<file path="src/rtl/truth_table_sweeper_if.sv">
// Signal bundle between the sweep controller and its environment.
// The controller is the master: it drives the vector and the result outputs.
// The slave side drives START/ABORT and returns F from the function unit.
interface truth_table_sweeper_if;
  logic        START;
  logic        ABORT;
  logic        F;
  logic        A;
  logic        B;
  logic        C;
  logic        D;
  logic        BUSY;
  logic        DONE;
  logic        PASS;
  logic [15:0] TT;
  logic [4:0]  FAIL_CNT;
  logic [3:0]  FAIL_IDX;

  modport master (
    input  START, ABORT, F,
    output A, B, C, D, BUSY, DONE, PASS, TT, FAIL_CNT, FAIL_IDX
  );

  modport slave (
    output START, ABORT, F,
    input  A, B, C, D, BUSY, DONE, PASS, TT, FAIL_CNT, FAIL_IDX
  );
endinterface

</file>
<file path="src/rtl/truth_table_sweeper.sv">
// Sweeps all 16 {A,B,C,D} vectors, samples F after SETTLE idle cycles, compares to EXPECTED_MASK.
// Latency: DONE rises 16*(SETTLE+1) cycles after the START edge; all outputs registered.
// No backpressure: START is ignored while running, ABORT cancels a sweep and keeps partial results.
module truth_table_sweeper #(
  parameter int unsigned SETTLE        = 2,
  parameter logic [15:0] EXPECTED_MASK = 16'hAAF8
) (
  input  logic                  CLK,
  input  logic                  RST,
  truth_table_sweeper_if.master sw
);

  localparam logic [1:0] S_IDLE = 2'd0;
  localparam logic [1:0] S_RUN  = 2'd1;
  localparam logic [1:0] S_DONE = 2'd2;

  localparam logic [3:0]  SETTLE_L = 4'(SETTLE);
  localparam logic [15:0] EXP_L    = EXPECTED_MASK;

  logic [1:0]  state_q, state_d;
  logic [3:0]  idx_q, idx_d;
  logic [3:0]  cnt_q, cnt_d;
  logic [15:0] tt_q, tt_d;
  logic [4:0]  fail_cnt_q, fail_cnt_d;
  logic [3:0]  fail_idx_q, fail_idx_d;
  logic        pass_q, pass_d;

  // Next-state logic: start/abort handling, settle countdown, sample-and-compare.
  always_comb begin
    state_d    = state_q;
    idx_d      = idx_q;
    cnt_d      = cnt_q;
    tt_d       = tt_q;
    fail_cnt_d = fail_cnt_q;
    fail_idx_d = fail_idx_q;
    pass_d     = pass_q;

    case (state_q)
      S_IDLE, S_DONE: begin
        if (sw.START) begin
          state_d    = S_RUN;
          idx_d      = 4'd0;
          cnt_d      = SETTLE_L;
          tt_d       = 16'h0000;
          fail_cnt_d = 5'd0;
          fail_idx_d = 4'd0;
          pass_d     = 1'b0;
        end
      end
      S_RUN: begin
        if (sw.ABORT) begin
          // Abort beats a same-edge sample; partial TT/fail stats are kept.
          state_d = S_IDLE;
          idx_d   = 4'd0;
          pass_d  = 1'b0;
        end else if (cnt_q != 4'd0) begin
          cnt_d = cnt_q - 4'd1;
        end else begin
          tt_d[idx_q] = sw.F;
          if (sw.F != EXP_L[idx_q]) begin
            fail_cnt_d = fail_cnt_q + 5'd1;
            if (fail_cnt_q == 5'd0) begin
              fail_idx_d = idx_q;
            end
          end
          if (idx_q != 4'd15) begin
            idx_d = idx_q + 4'd1;
            cnt_d = SETTLE_L;
          end else begin
            // Vector stays at 15 in DONE until the next START or reset.
            state_d = S_DONE;
            pass_d  = (fail_cnt_d == 5'd0);
          end
        end
      end
      default: begin
        state_d = S_IDLE;
        idx_d   = 4'd0;
      end
    endcase
  end

  // State registers with asynchronous clear.
  always_ff @(posedge CLK or posedge RST) begin
    if (RST) begin
      state_q    <= S_IDLE;
      idx_q      <= 4'd0;
      cnt_q      <= 4'd0;
      tt_q       <= 16'h0000;
      fail_cnt_q <= 5'd0;
      fail_idx_q <= 4'd0;
      pass_q     <= 1'b0;
    end else begin
      state_q    <= state_d;
      idx_q      <= idx_d;
      cnt_q      <= cnt_d;
      tt_q       <= tt_d;
      fail_cnt_q <= fail_cnt_d;
      fail_idx_q <= fail_idx_d;
      pass_q     <= pass_d;
    end
  end

  assign sw.A        = idx_q[3];
  assign sw.B        = idx_q[2];
  assign sw.C        = idx_q[1];
  assign sw.D        = idx_q[0];
  assign sw.BUSY     = (state_q == S_RUN);
  assign sw.DONE     = (state_q == S_DONE);
  assign sw.PASS     = pass_q;
  assign sw.TT       = tt_q;
  assign sw.FAIL_CNT = fail_cnt_q;
  assign sw.FAIL_IDX = fail_idx_q;

endmodule
</file>
<file path="src/flat_wrapper.sv">
// flat-port wrapper written by rule: the top's interface ports become plain ports
module truth_table_sweeper_flat 
#(
  parameter int unsigned SETTLE        = 2,
  parameter logic [15:0] EXPECTED_MASK = 16'hAAF8
)
  (CLK, RST, sw_START, sw_ABORT, sw_F, sw_A, sw_B, sw_C, sw_D, sw_BUSY, sw_DONE, sw_PASS, sw_TT, sw_FAIL_CNT, sw_FAIL_IDX);
  truth_table_sweeper_if sw_i ();
  input  logic CLK;
  input  logic RST;
  input wire logic [$bits(sw_i.START)-1:0] sw_START;
  input wire logic [$bits(sw_i.ABORT)-1:0] sw_ABORT;
  input wire logic [$bits(sw_i.F)-1:0] sw_F;
  output wire logic [$bits(sw_i.A)-1:0] sw_A;
  output wire logic [$bits(sw_i.B)-1:0] sw_B;
  output wire logic [$bits(sw_i.C)-1:0] sw_C;
  output wire logic [$bits(sw_i.D)-1:0] sw_D;
  output wire logic [$bits(sw_i.BUSY)-1:0] sw_BUSY;
  output wire logic [$bits(sw_i.DONE)-1:0] sw_DONE;
  output wire logic [$bits(sw_i.PASS)-1:0] sw_PASS;
  output wire logic [$bits(sw_i.TT)-1:0] sw_TT;
  output wire logic [$bits(sw_i.FAIL_CNT)-1:0] sw_FAIL_CNT;
  output wire logic [$bits(sw_i.FAIL_IDX)-1:0] sw_FAIL_IDX;
  assign sw_i.START = sw_START;
  assign sw_i.ABORT = sw_ABORT;
  assign sw_i.F = sw_F;
  assign sw_A = sw_i.A;
  assign sw_B = sw_i.B;
  assign sw_C = sw_i.C;
  assign sw_D = sw_i.D;
  assign sw_BUSY = sw_i.BUSY;
  assign sw_DONE = sw_i.DONE;
  assign sw_PASS = sw_i.PASS;
  assign sw_TT = sw_i.TT;
  assign sw_FAIL_CNT = sw_i.FAIL_CNT;
  assign sw_FAIL_IDX = sw_i.FAIL_IDX;
  truth_table_sweeper #(.SETTLE(SETTLE), .EXPECTED_MASK(EXPECTED_MASK)) u_core (.CLK(CLK), .RST(RST), .sw(sw_i));
endmodule
</file>
<file path="config.mk">
export PLATFORM = asap7
export DESIGN_NAME = truth_table_sweeper_flat
export DESIGN_NICKNAME = d
export VERILOG_FILES = /design/src/rtl/truth_table_sweeper_if.sv /design/src/rtl/truth_table_sweeper.sv /design/src/flat_wrapper.sv
export SDC_FILE = /design/constraint.sdc
export NUM_CORES = 1
export LEC_CHECK = 0
export BUFFER_PORTS_ARGS = -buffer_cell BUFx2_ASAP7_75t_R
export CAP_MARGIN = 40
export CORE_MARGIN = 1.2
export CORE_UTILIZATION = 55
export CORNER = BC
export CTS_BUF_LIST = BUFx8_ASAP7_75t_R
export DETAILED_ROUTE_END_ITERATION = 7
export HOLD_SLACK_MARGIN = 6.0
export PLACE_DENSITY_LB_ADDON = 0.2
export SYNTH_ARGS = -nofsm -noshare
export SYNTH_HDL_FRONTEND = slang
export SYNTH_SLANG_ARGS = --single-unit
</file>
<file path="constraint.sdc">
# times in ps, capacitances in fF
create_clock -name CLK -period 296 [get_ports CLK]
set_input_delay 59.2 -clock CLK [delete_from_list [all_inputs] [get_ports CLK]]
set_output_delay 59.2 -clock CLK [all_outputs]
set_load 1 [all_outputs]
</file>
==> results.cfg, run 1 <==
[cts]
clk_path_buf_depth = 2
tritoncts = done
cts-resized-gates = 0
clock_sink_count = 36
htree_num_levels = 2
clock-root-buffer = BUFx8
clk-insertion-delay-late_ps = 36
tritoncts.num_buffers = 5
reg_clk_slew_reported_paths_ps = 11
cts_post_setup_buffers_inserted = 0
cts_hold_buf = 0

[global_route]
track_usage_pct = 7.60
first_global_vias = 1982
pin_count_of_the_biggest_net_entering_global_routing = 37
global_route.overflow_total = 0
grt_first_pass_wirelength_um = 947

[worst_setup_path]
max_incr_delay_on_cp_ps = 53
timing.critical_path.arrival_ps = 187
biggest_fanout_along_the_worst_timing_path = 19
crit-reg2reg-launch = u_core.idx_q[0]
setup.reg_to_reg.worst_slack_ps = 68
cp.buffers_inverters = 3
worst_path_max_delay_cell = DFFASRHQNx1
cp-end-kind = primary output
worst_reg_to_reg_path_cell_count = 6
critical_path.top_delay_family = buffers and inverters
crit_chain = INVx1, NAND2x2, INVx2, BUFx2
crit_path_start_kind = flop
crit_type = flop to primary output
cp.required_ps = 237
r2r_end = u_core.cnt_q[0]

[timing]
post-route-period-util_pct = 83.2
fin_hold_ws_ps = 39.1
fmax_ghz = 4.06
max-slew-margin-rel_pct = 72.3
setup_violations = 0
max_slew.worst_pin.slew_ps = 88.7
unrepaired_setup_endpoints_after_global_routing = no
setup-tns-final_ps = 0
hold_viol = 0
fin_crit_ps = 246
maxSlewViolCount = 0
worst_clock_skew_ps = 1.77

[synthesis]
yosys.cell_types.count = 29
synth_top_cell_by_area = DFFASRHQNx1
synth.yosys.warnings = 1
postSynthCellCount = 221
ys.flop_type = DFFASRHQNx1
syn_avg_cell_area_sq_um = 0.136
netlist.area_leader.share_pct = 45.2
yosys_register_bits = 36
post_synth_instance_area_sq_um = 30.2
synthTopCellsByArea = DFFASRHQNx1 45%, AO21x1 9.0%, INVx1 5.5%, OAI21x1 4.6%, OAI22x1 4.3%
postSynth.asyncResetShare_pct = 100
synth_seq_area_share_pct = 45.2

[pwr]
p_leak_nw = 17.0
peakVddDrop_mv = 3.29
power_density_nw_per_um2 = 12200
post-layout-total-power_mw = 0.442

[route]
drt_iter0_markers = 35
postRouteAntennaNets = 0
totalWireLength_um = 580
m4_wirelength_um = 61
vias_per_cell = 6.38
post_drt_wl_per_cell_um = 1.68
post-route-drc-count = 0
vias = 2202
detailroute.wirelength.m3_um = 286
drt_first_pass_iters = 4
m2Wirelength_um = 214

[final_layout]
antenna_cells = 0
design.final.nets = 297
post_route_cells_drive_above_1_share_pct = 27.0
area_added_between_synthesis_and_finish_pct = 20.5

[floorplanning]
die_w_um = 9.81
row_count = 26
die-area_sq_um = 96.1
pin_count = 37
coreArea_sq_um = 51.6
initial_utilization_pct = 58.5
chipHeight_um = 9.81

[hold_path]
hold_start = u_core.sw.FAIL_IDX[3]
hold_path_end = u_core.sw.FAIL_IDX[3]
hold_crit_depth = 1
timing.hold.worst.class = flop to flop

[placement]
port_buffers = 36
detailed_place_hpwl_um = 446
place_congestion = 0.552

[run]
cap_violations = 0

[run_status]
outcome = complete, no violations
==> power breakdown <==
part	switching [mW]	total (mW)	internal [mW]
Clock	0.0645	0.158	0.0936
Sequential	0.0172	0.140	0.123
Combinational	0.0834	0.144	0.0602
Total	0.165	0.442	0.277
==> placed cells by master (no fill, tap or decap), types with 3 or more instances in the layout <==
cell,netlist,final
AND2x2,9,9
DFFASRHQNx1,36,36
OR4x1,3,3
NAND2x1,12,12
AO32x1,8,8
OR3x1,7,7
AO21x1,31,31
OAI21x1,12,12
OA21x2,11,11
NOR2x1,7,7
AOI21x1,3,3
AND3x1,8,8
BUFx2,5,36
INVx2,3,5
OAI22x1,9,9
BUFx8,0,6
INVx1,38,38
TIEHIx1,1,36
==> flip-flops by register name, summed over array words and instances, names as in the netlist <==
name,cells
u_core.sw.PASS,1
u_core.cnt_q,4
u_core.state_q,2
u_core.idx_q,4
u_core.sw.FAIL_IDX,4
u_core.sw.FAIL_CNT,5
u_core.sw.TT,16
==> layout make-up <==
type | count | area [sq um]
fillers | 295 | 15.2
flip-flops and latches | 36 | 13.6
inverters | 41 | 1.84
clock inverters | 2 | 0.117
clock buffers | 6 | 1.05
tie cells | 36 | 1.57
multi-input cells | 134 | 13.8
repair buffers | 38 | 2.80
well taps | 52 | 1.52
==> layer usage <==
layer	up-vias	global-route usage, %	part of all wire [%]
M2	1172	17.2	37
M3	157	15.0	49
M7	-	0	0
M5	0	2.25	2.9
M1	852	-	-
M6	0	0	0
M4	21	2.58	11
==> worst max-delay path by stage <==
stage,startpoint,end,slack (ps),cells after the start
after global routing,u_core.state_q[0],sw_BUSY,42,4
after global placement,sw_ABORT,u_core.sw.TT[2],73,6
after CTS,u_core.state_q[0],sw_BUSY,49,4
after detailed placement,sw_ABORT,u_core.sw.TT[10],71,6
after floorplan,u_core.idx_q[3],u_core.sw.PASS,99,6
final,u_core.state_q[0],sw_BUSY,50,4
==> cells by family after synthesis <==
family                 Yosys count  share of synthesized area, %
XOR/XNOR                         4                          2.17
other                            1                         0.145
AO/OA/AOI/OAI                   78                          28.0
flip-flops                      36                          45.2
buffers and inverters           50                          8.84
AND/OR/NAND/NOR                 52                          15.6
==> synth_stat cells, types with 3 or more instances <==
cell         instances
AND3x1               8
INVx1               38
AOI21x1              3
BUFx2                5
OAI21x1             12
OA21x2              11
AND2x2               9
OAI22x1              9
OR4x1                3
NOR2x1               7
OR3x1                7
AO21x1              31
NAND2x1             12
AO32x1               8
DFFASRHQNx1         36
INVx2                3
==> through the flow <==
stage	instances	utilization (%)	setup slack [ps]	cell area, sq um
6_report	345	70.5	49.9	36.3
5_1_grt	345	70.5	42.2	36.3
4_1_cts	345	70.5	49.0	36.3
3_5_place_dp	337	68.2	70.8	35.2
3_3_place_gp	337	68.2	73.0	35.2
2_1_floorplan	256	-	99.2	31.7
(Power assumes the default switching activity.)
==> run 2: changes to the inputs <==
ABC_AREA = 1   (was default)
clock period = 230 ps   (was 296 ps; I/O delays follow)
==> run 2 against run 1 <==
  * Critical path depth stayed put
  * Setup slack worse by 44 ps
  * Synthesized area is 15% higher
  * Sequential power is 44% higher
  * Count of clock-buffer cells in the layout is 1 lower
  * Sequential share of layout area is 4.3 points lower
  * Cell count is 11% higher
  * First-iteration DRC count is 5.7% lower
  * Synthesized cell count is 12% higher
  * Core utilization is 1.7 points lower
  * Via count is 9.2% higher
  * Largest cell class unchanged
==> results.cfg, run 2 <==
[run_status]
outcome = complete, no violations

[timing]
post-route-period-util_pct = 97.3
setup_violations = 0
maxSlewViolCount = 0
hold_viol = 0
setup-tns-final_ps = 0
worst_clock_skew_ps = 1.85
unrepaired_setup_endpoints_after_global_routing = no
fmax_ghz = 4.47
fin_crit_ps = 224
max-slew-margin-rel_pct = 74.5
max_slew.worst_pin.slew_ps = 81.5

[global_route]
track_usage_pct = 7.22
first_global_vias = 2269
grt_first_pass_wirelength_um = 1030
global_route.overflow_total = 0
pin_count_of_the_biggest_net_entering_global_routing = 37

[synthesis]
yosysMostFrequentCell = INVx1
syn_avg_cell_area_sq_um = 0.140
postSynth.asyncResetShare_pct = 100
yosys.cell_types.count = 34
synthTopCellsByCount = 41 x INVx1, 36 x DFFASRHQNx1, 22 x NOR2x1
postSynthCellCount = 247
synth.yosys.warnings = 1
yosys_register_bits = 36
ys.flop_type = DFFASRHQNx1
netlist.area_leader.share_pct = 39.5
post_synth_instance_area_sq_um = 34.6
synthTopCellsByArea = DFFASRHQNx1 39%, OAI22x1 7.6%, AOI21x1 7.1%, NOR2x1 5.6%, INVx1 5.2%
synth_seq_area_share_pct = 39.5
synth_top_cell_by_area = DFFASRHQNx1

[cts]
tritoncts = done
clock-root-buffer = BUFx8
clk-insertion-delay-late_ps = 36
clock_sink_count = 36
clk_path_buf_depth = 2
cts_hold_buf = 0
htree_num_levels = 2
reg_clk_slew_reported_paths_ps = 12
tritoncts.num_buffers = 5

[pwr]
seq_power_share_pct = 28.5
power_density_nw_per_um2 = 17300
p_comb_share_pct = 44.9
swShare_pct = 44.5
internal_power_mw = 0.393
p_leak_nw = 19.8
share_clk_of_total_power_pct = 26.7
peakVddDrop_mv = 5.81
total_switching_power_mw = 0.315

[route]
postRouteAntennaNets = 0
vias_per_cell = 6.26
totalWireLength_um = 595
drt_iter0_markers = 33
vias = 2404
drt_first_pass_iters = 2
post_drt_wl_per_cell_um = 1.55
post-route-drc-count = 0

[worst_setup_path]
biggest_fanout_along_the_worst_timing_path = 18
crit_type = flop to primary output
crit_path_frequent_cell = BUFx3
crit_path_start_kind = flop
timing.critical_path.arrival_ps = 178
worst_path_max_delay_cell = DFFASRHQNx1
crit_chain = BUFx3, NOR2x2, BUFx3, BUFx2
cp-end-kind = primary output
max_incr_delay_on_cp_ps = 48
cp.required_ps = 184
worst_reg_to_reg_path_cell_count = 7

[final_layout]
area_added_between_synthesis_and_finish_pct = 18.7
largest_register_ff_count = 16
antenna_cells = 0
post_route_cells_drive_above_1_share_pct = 27.1
mostFrequentLayoutCell = INVx1
final_area_sq_um = 41.0
design.final.nets = 332
fin_util_pct = 68.8
mostFrequentLayoutCells = 42 x INVx1, 36 x BUFx2, 36 x DFFASRHQNx1, 36 x TIEHIx1, 22 x NOR2x1

[placement]
place_congestion = 0.543
detailed_place_hpwl_um = 477
port_buffers = 36
postPlaceCellArea_sq_um = 39.8

[floorplanning]
initial_utilization_pct = 58.0
coreArea_sq_um = 59.6
row_count = 28
die_w_um = 10.3
pin_count = 37
chipHeight_um = 10.3
die-area_sq_um = 107

[run]
cap_violations = 0

[hold_path]
timing.hold.worst.class = input port to async pin
run 2: cell types whose count changed after synthesis, moves of 6 or more:
| cell | change |
|---|---|
| AO32x1 | -6 |
| OR4x1 | +6 |
| NOR2x1 | +15 |
| OAI22x1 | +9 |
| AOI21x1 | +18 |
| OR3x1 | -7 |
| AO21x1 | -21 |
run 2: final timing paths:
check | startpoint | to | slack [ps]
max in group asynchronous | RST | u_core.sw.FAIL_CNT[2] | 174
worst max register to register | u_core.state_q[1] | u_core.sw.TT[15] | 16
worst min register to register | u_core.sw.FAIL_IDX[1] | u_core.sw.FAIL_IDX[1] | 38
worst min-delay path | RST | u_core.sw.TT[4] | 35
min in group CLK | u_core.sw.FAIL_IDX[1] | u_core.sw.FAIL_IDX[1] | 38
worst max-delay path | u_core.state_q[0] | sw_BUSY | 6
run 2: what timing repair did:
item                                    in CTS  in global routing
setup buffers                                0                  2
resized for setup                            0                  0
endpoints found under the setup margin       0                  1
hold endpoints to repair                     0                  0
run 2: final cells by class:
type                            count  area (sq um)
Multi-Input combinational cell    149          16.8
Tap cell                           56          1.63
Inverter                           50          2.55
Tie cell                           36          1.57
Clock inverter                      3         0.175
Sequential cell                    36          13.6
Fill cell                         328          18.6
Timing Repair Buffer               49          3.76
Clock buffer                        5         0.875
run 2: per-layer routing:
metal	track usage [%]	vias up	wire length (um)
M1	-	936	-
M2	15.6	1315	217
M3	15.2	129	309
M4	1.90	24	48
M5	2.24	0	19
M6	0	0	0
M7	0	-	0
run 2: cells by family after synthesis:
| family | Yosys count | synth area share (%) |
|---|---|---|
| AO/OA/AOI/OAI | 75 | 25.9 |
| other | 1 | 0.127 |
| AND/OR/NAND/NOR | 70 | 20.8 |
| XOR/XNOR | 4 | 1.86 |
| flip-flops | 36 | 39.5 |
| buffers and inverters | 61 | 11.8 |
run 2: worst max-delay path: cells and delay by family (launching register included):
kind	cells	cell delay (ps)
buffers and inverters	3	74
DFF	1	48
and+or+nand+nor	1	13
run 2: power groups by stage:
stage                     clock [mW]  combinational [mW]  sequential [mW]
after floorplan                    0               0.289            0.203
after global placement             0               0.316            0.204
after detailed placement           0               0.317            0.205
after CTS                      0.188               0.318            0.202
after global routing           0.194               0.334            0.203
final                          0.189               0.317            0.201
run 2: through the flow:
stage	hold slack [ps]	setup slack (ps)	total power, mW	instances
2_1_floorplan	36.2	33.0	0.493	282
3_3_place_gp	37.5	25.0	0.520	374
3_5_place_dp	37.4	24.4	0.522	374
4_1_cts	36.2	4.39	0.708	382
5_1_grt	36.7	1.52	0.731	384
6_report	35.2	6.10	0.708	384
==> run 3: changes to the inputs <==
MAX_ROUTING_LAYER = M5   (was default)
==> run 3 against run 2 <==
  * Register-to-register slack improved by 4 ps
  * Count of clock-buffer cells in the layout unchanged
  * Core utilization decreased by 0.15 points
  * Fmax increased by 0.21%
  * Routed wire length increased by 4.7%
  * Cell count decreased by 0.26%
  * Design area decreased by 0.21%
  * Critical path depth unchanged
  * Non-clock buffer count decreased by 1
  * Sequential cell count unchanged
  * Setup slack improved by 0.46 ps
  * Global-route usage increased by 2.5 points
==> results.cfg, run 3 (same netlist as run 2, synthesis figures left out) <==
[run_status]
outcome = complete, no violations

[timing]
unrepaired_setup_endpoints_after_global_routing = no
fin_crit_ps = 223
max_slew.worst_pin.slew_ps = 82.1
max-slew-margin-rel_pct = 74.4
hold_viol = 0
fmax_ghz = 4.48
post-route-period-util_pct = 97.1
setup-tns-final_ps = 0
maxSlewViolCount = 0
worst_clock_skew_ps = 1.86
setup_violations = 0

[cts]
clock-root-buffer = BUFx8
tritoncts = done
reg_clk_slew_reported_paths_ps = 12
htree_num_levels = 2
clk-insertion-delay-late_ps = 36
clock_sink_count = 36
tritoncts.num_buffers = 5
cts_hold_buf = 0
clk_path_buf_depth = 2

[floorplanning]
chipHeight_um = 10.3
die_w_um = 10.3
row_count = 28
coreArea_sq_um = 59.6
die-area_sq_um = 107
initial_utilization_pct = 58.0
pin_count = 37

[final_layout]
area_taken_by_flip_flops_and_latches_sq_um = 13.6
mostFrequentLayoutCell = INVx1
largest_register_ff_count = 16
post_route_cells_drive_above_1_share_pct = 26.9
design.final.nets = 331
multiInputGateArea_sq_um = 16.8
stdcell_count = 383
mostFrequentLayoutCells = 42 x INVx1, 36 x BUFx2, 36 x DFFASRHQNx1, 36 x TIEHIx1, 22 x NOR2x1
area_added_between_synthesis_and_finish_pct = 18.4
antenna_cells = 0
fillers = 320
final_area_sq_um = 40.9

[worst_setup_path]
cp.required_ps = 184
biggest_fanout_along_the_worst_timing_path = 18
timing.critical_path.arrival_ps = 177
crit_chain = BUFx3, NOR2x2, BUFx3, BUFx2
crit_type = flop to primary output
max_incr_delay_on_cp_ps = 48
crit_path_start_kind = flop
crit_path_frequent_cell = BUFx3
worst_path_max_delay_cell = DFFASRHQNx1
cp.buffers_inverters = 3
critical_path.top_delay_family = buffers and inverters
cp-end-kind = primary output

[global_route]
global_route.overflow_total = 0
track_usage_pct = 9.70
first_global_vias = 2289
pin_count_of_the_biggest_net_entering_global_routing = 37
grt_first_pass_wirelength_um = 1050

[route]
postRouteAntennaNets = 0
post-route-drc-count = 0
post_drt_wl_per_cell_um = 1.63
totalWireLength_um = 623
vias_per_cell = 6.21
vias = 2380
drt_iter0_markers = 33
drt_first_pass_iters = 2

[placement]
placedCellCount = 374
detailed_place_hpwl_um = 490
place_congestion = 0.575
postPlaceCellArea_sq_um = 39.8
port_buffers = 36

[pwr]
power_density_nw_per_um2 = 17300
p_leak_nw = 19.6
peakVddDrop_mv = 5.75

[hold_path]
timing.hold.worst.class = input port to async pin

[run]
cap_violations = 0
-- run 3: cell types whose count changed in the layout (fill, tap and decap cells not counted), sizes merged --
| cell | change |
|---|---|
| BUF | -1 |
-- run 3: layer usage --
layer,GRT usage [%],vias to the layer above,routed length (um)
M7,-,-,0
M6,-,0,0
M5,2.70,0,26
M4,1.86,27,39
M3,15.5,108,318
M2,16.0,1311,239
M1,-,934,-
-- run 3: cell type report --
type	instances	area share (%)
multi-input combinational	149	41.0
sequential	36	33.3
timing repair buffer	48	8.98
inverter	50	6.23
tap	56	3.99
tie	36	3.85
clock buffer	5	2.14
clock inverter	3	0.428
-- run 3: worst min-delay path, stage by stage --
cell and delay [ps]:
BUFx2 11, INVx1 5, BUFx3 36
-- run 3: stage by stage --
stage               hold WS, ps  utilization (%)  power, mW  worst slack (ps)
global route               37.8             68.7      0.734             0.160
CTS                        37.7             68.5      0.710              4.41
floorplan                  36.2                -      0.493              33.0
detailed placement         37.6             66.8      0.524              23.9
finish                     36.1             68.7      0.708              6.56
global placement           37.5             66.8      0.520              25.0
-- run 3: timing repair --
action	4_1_cts	5_1_grt
gates resized for setup	0	0
setup endpoints to repair	0	1
setup buffers	0	1
-- run 3: final timing paths --
check                                      start                    end  slack (ps)  cells after the start
max                            u_core.state_q[0]                sw_BUSY           7                      4
min                                          RST        u_core.sw.TT[4]          36                      3
max reg2reg                    u_core.state_q[1]       u_core.sw.TT[15]          19                      7
min reg2reg                u_core.sw.FAIL_IDX[1]  u_core.sw.FAIL_IDX[1]          38                      1
max in group asynchronous                    RST  u_core.sw.FAIL_CNT[2]         172                      3
min in group CLK           u_core.sw.FAIL_IDX[1]  u_core.sw.FAIL_IDX[1]          38                      1
-- run 3: where the power goes --
| part | leakage, nW | internal [mW] | switching (mW) |
|---|---|---|---|
| logic | 15.1 | 0.113 | 0.205 |
| clock network | 0.859 | 0.103 | 0.0849 |
| registers | 3.65 | 0.176 | 0.0252 |
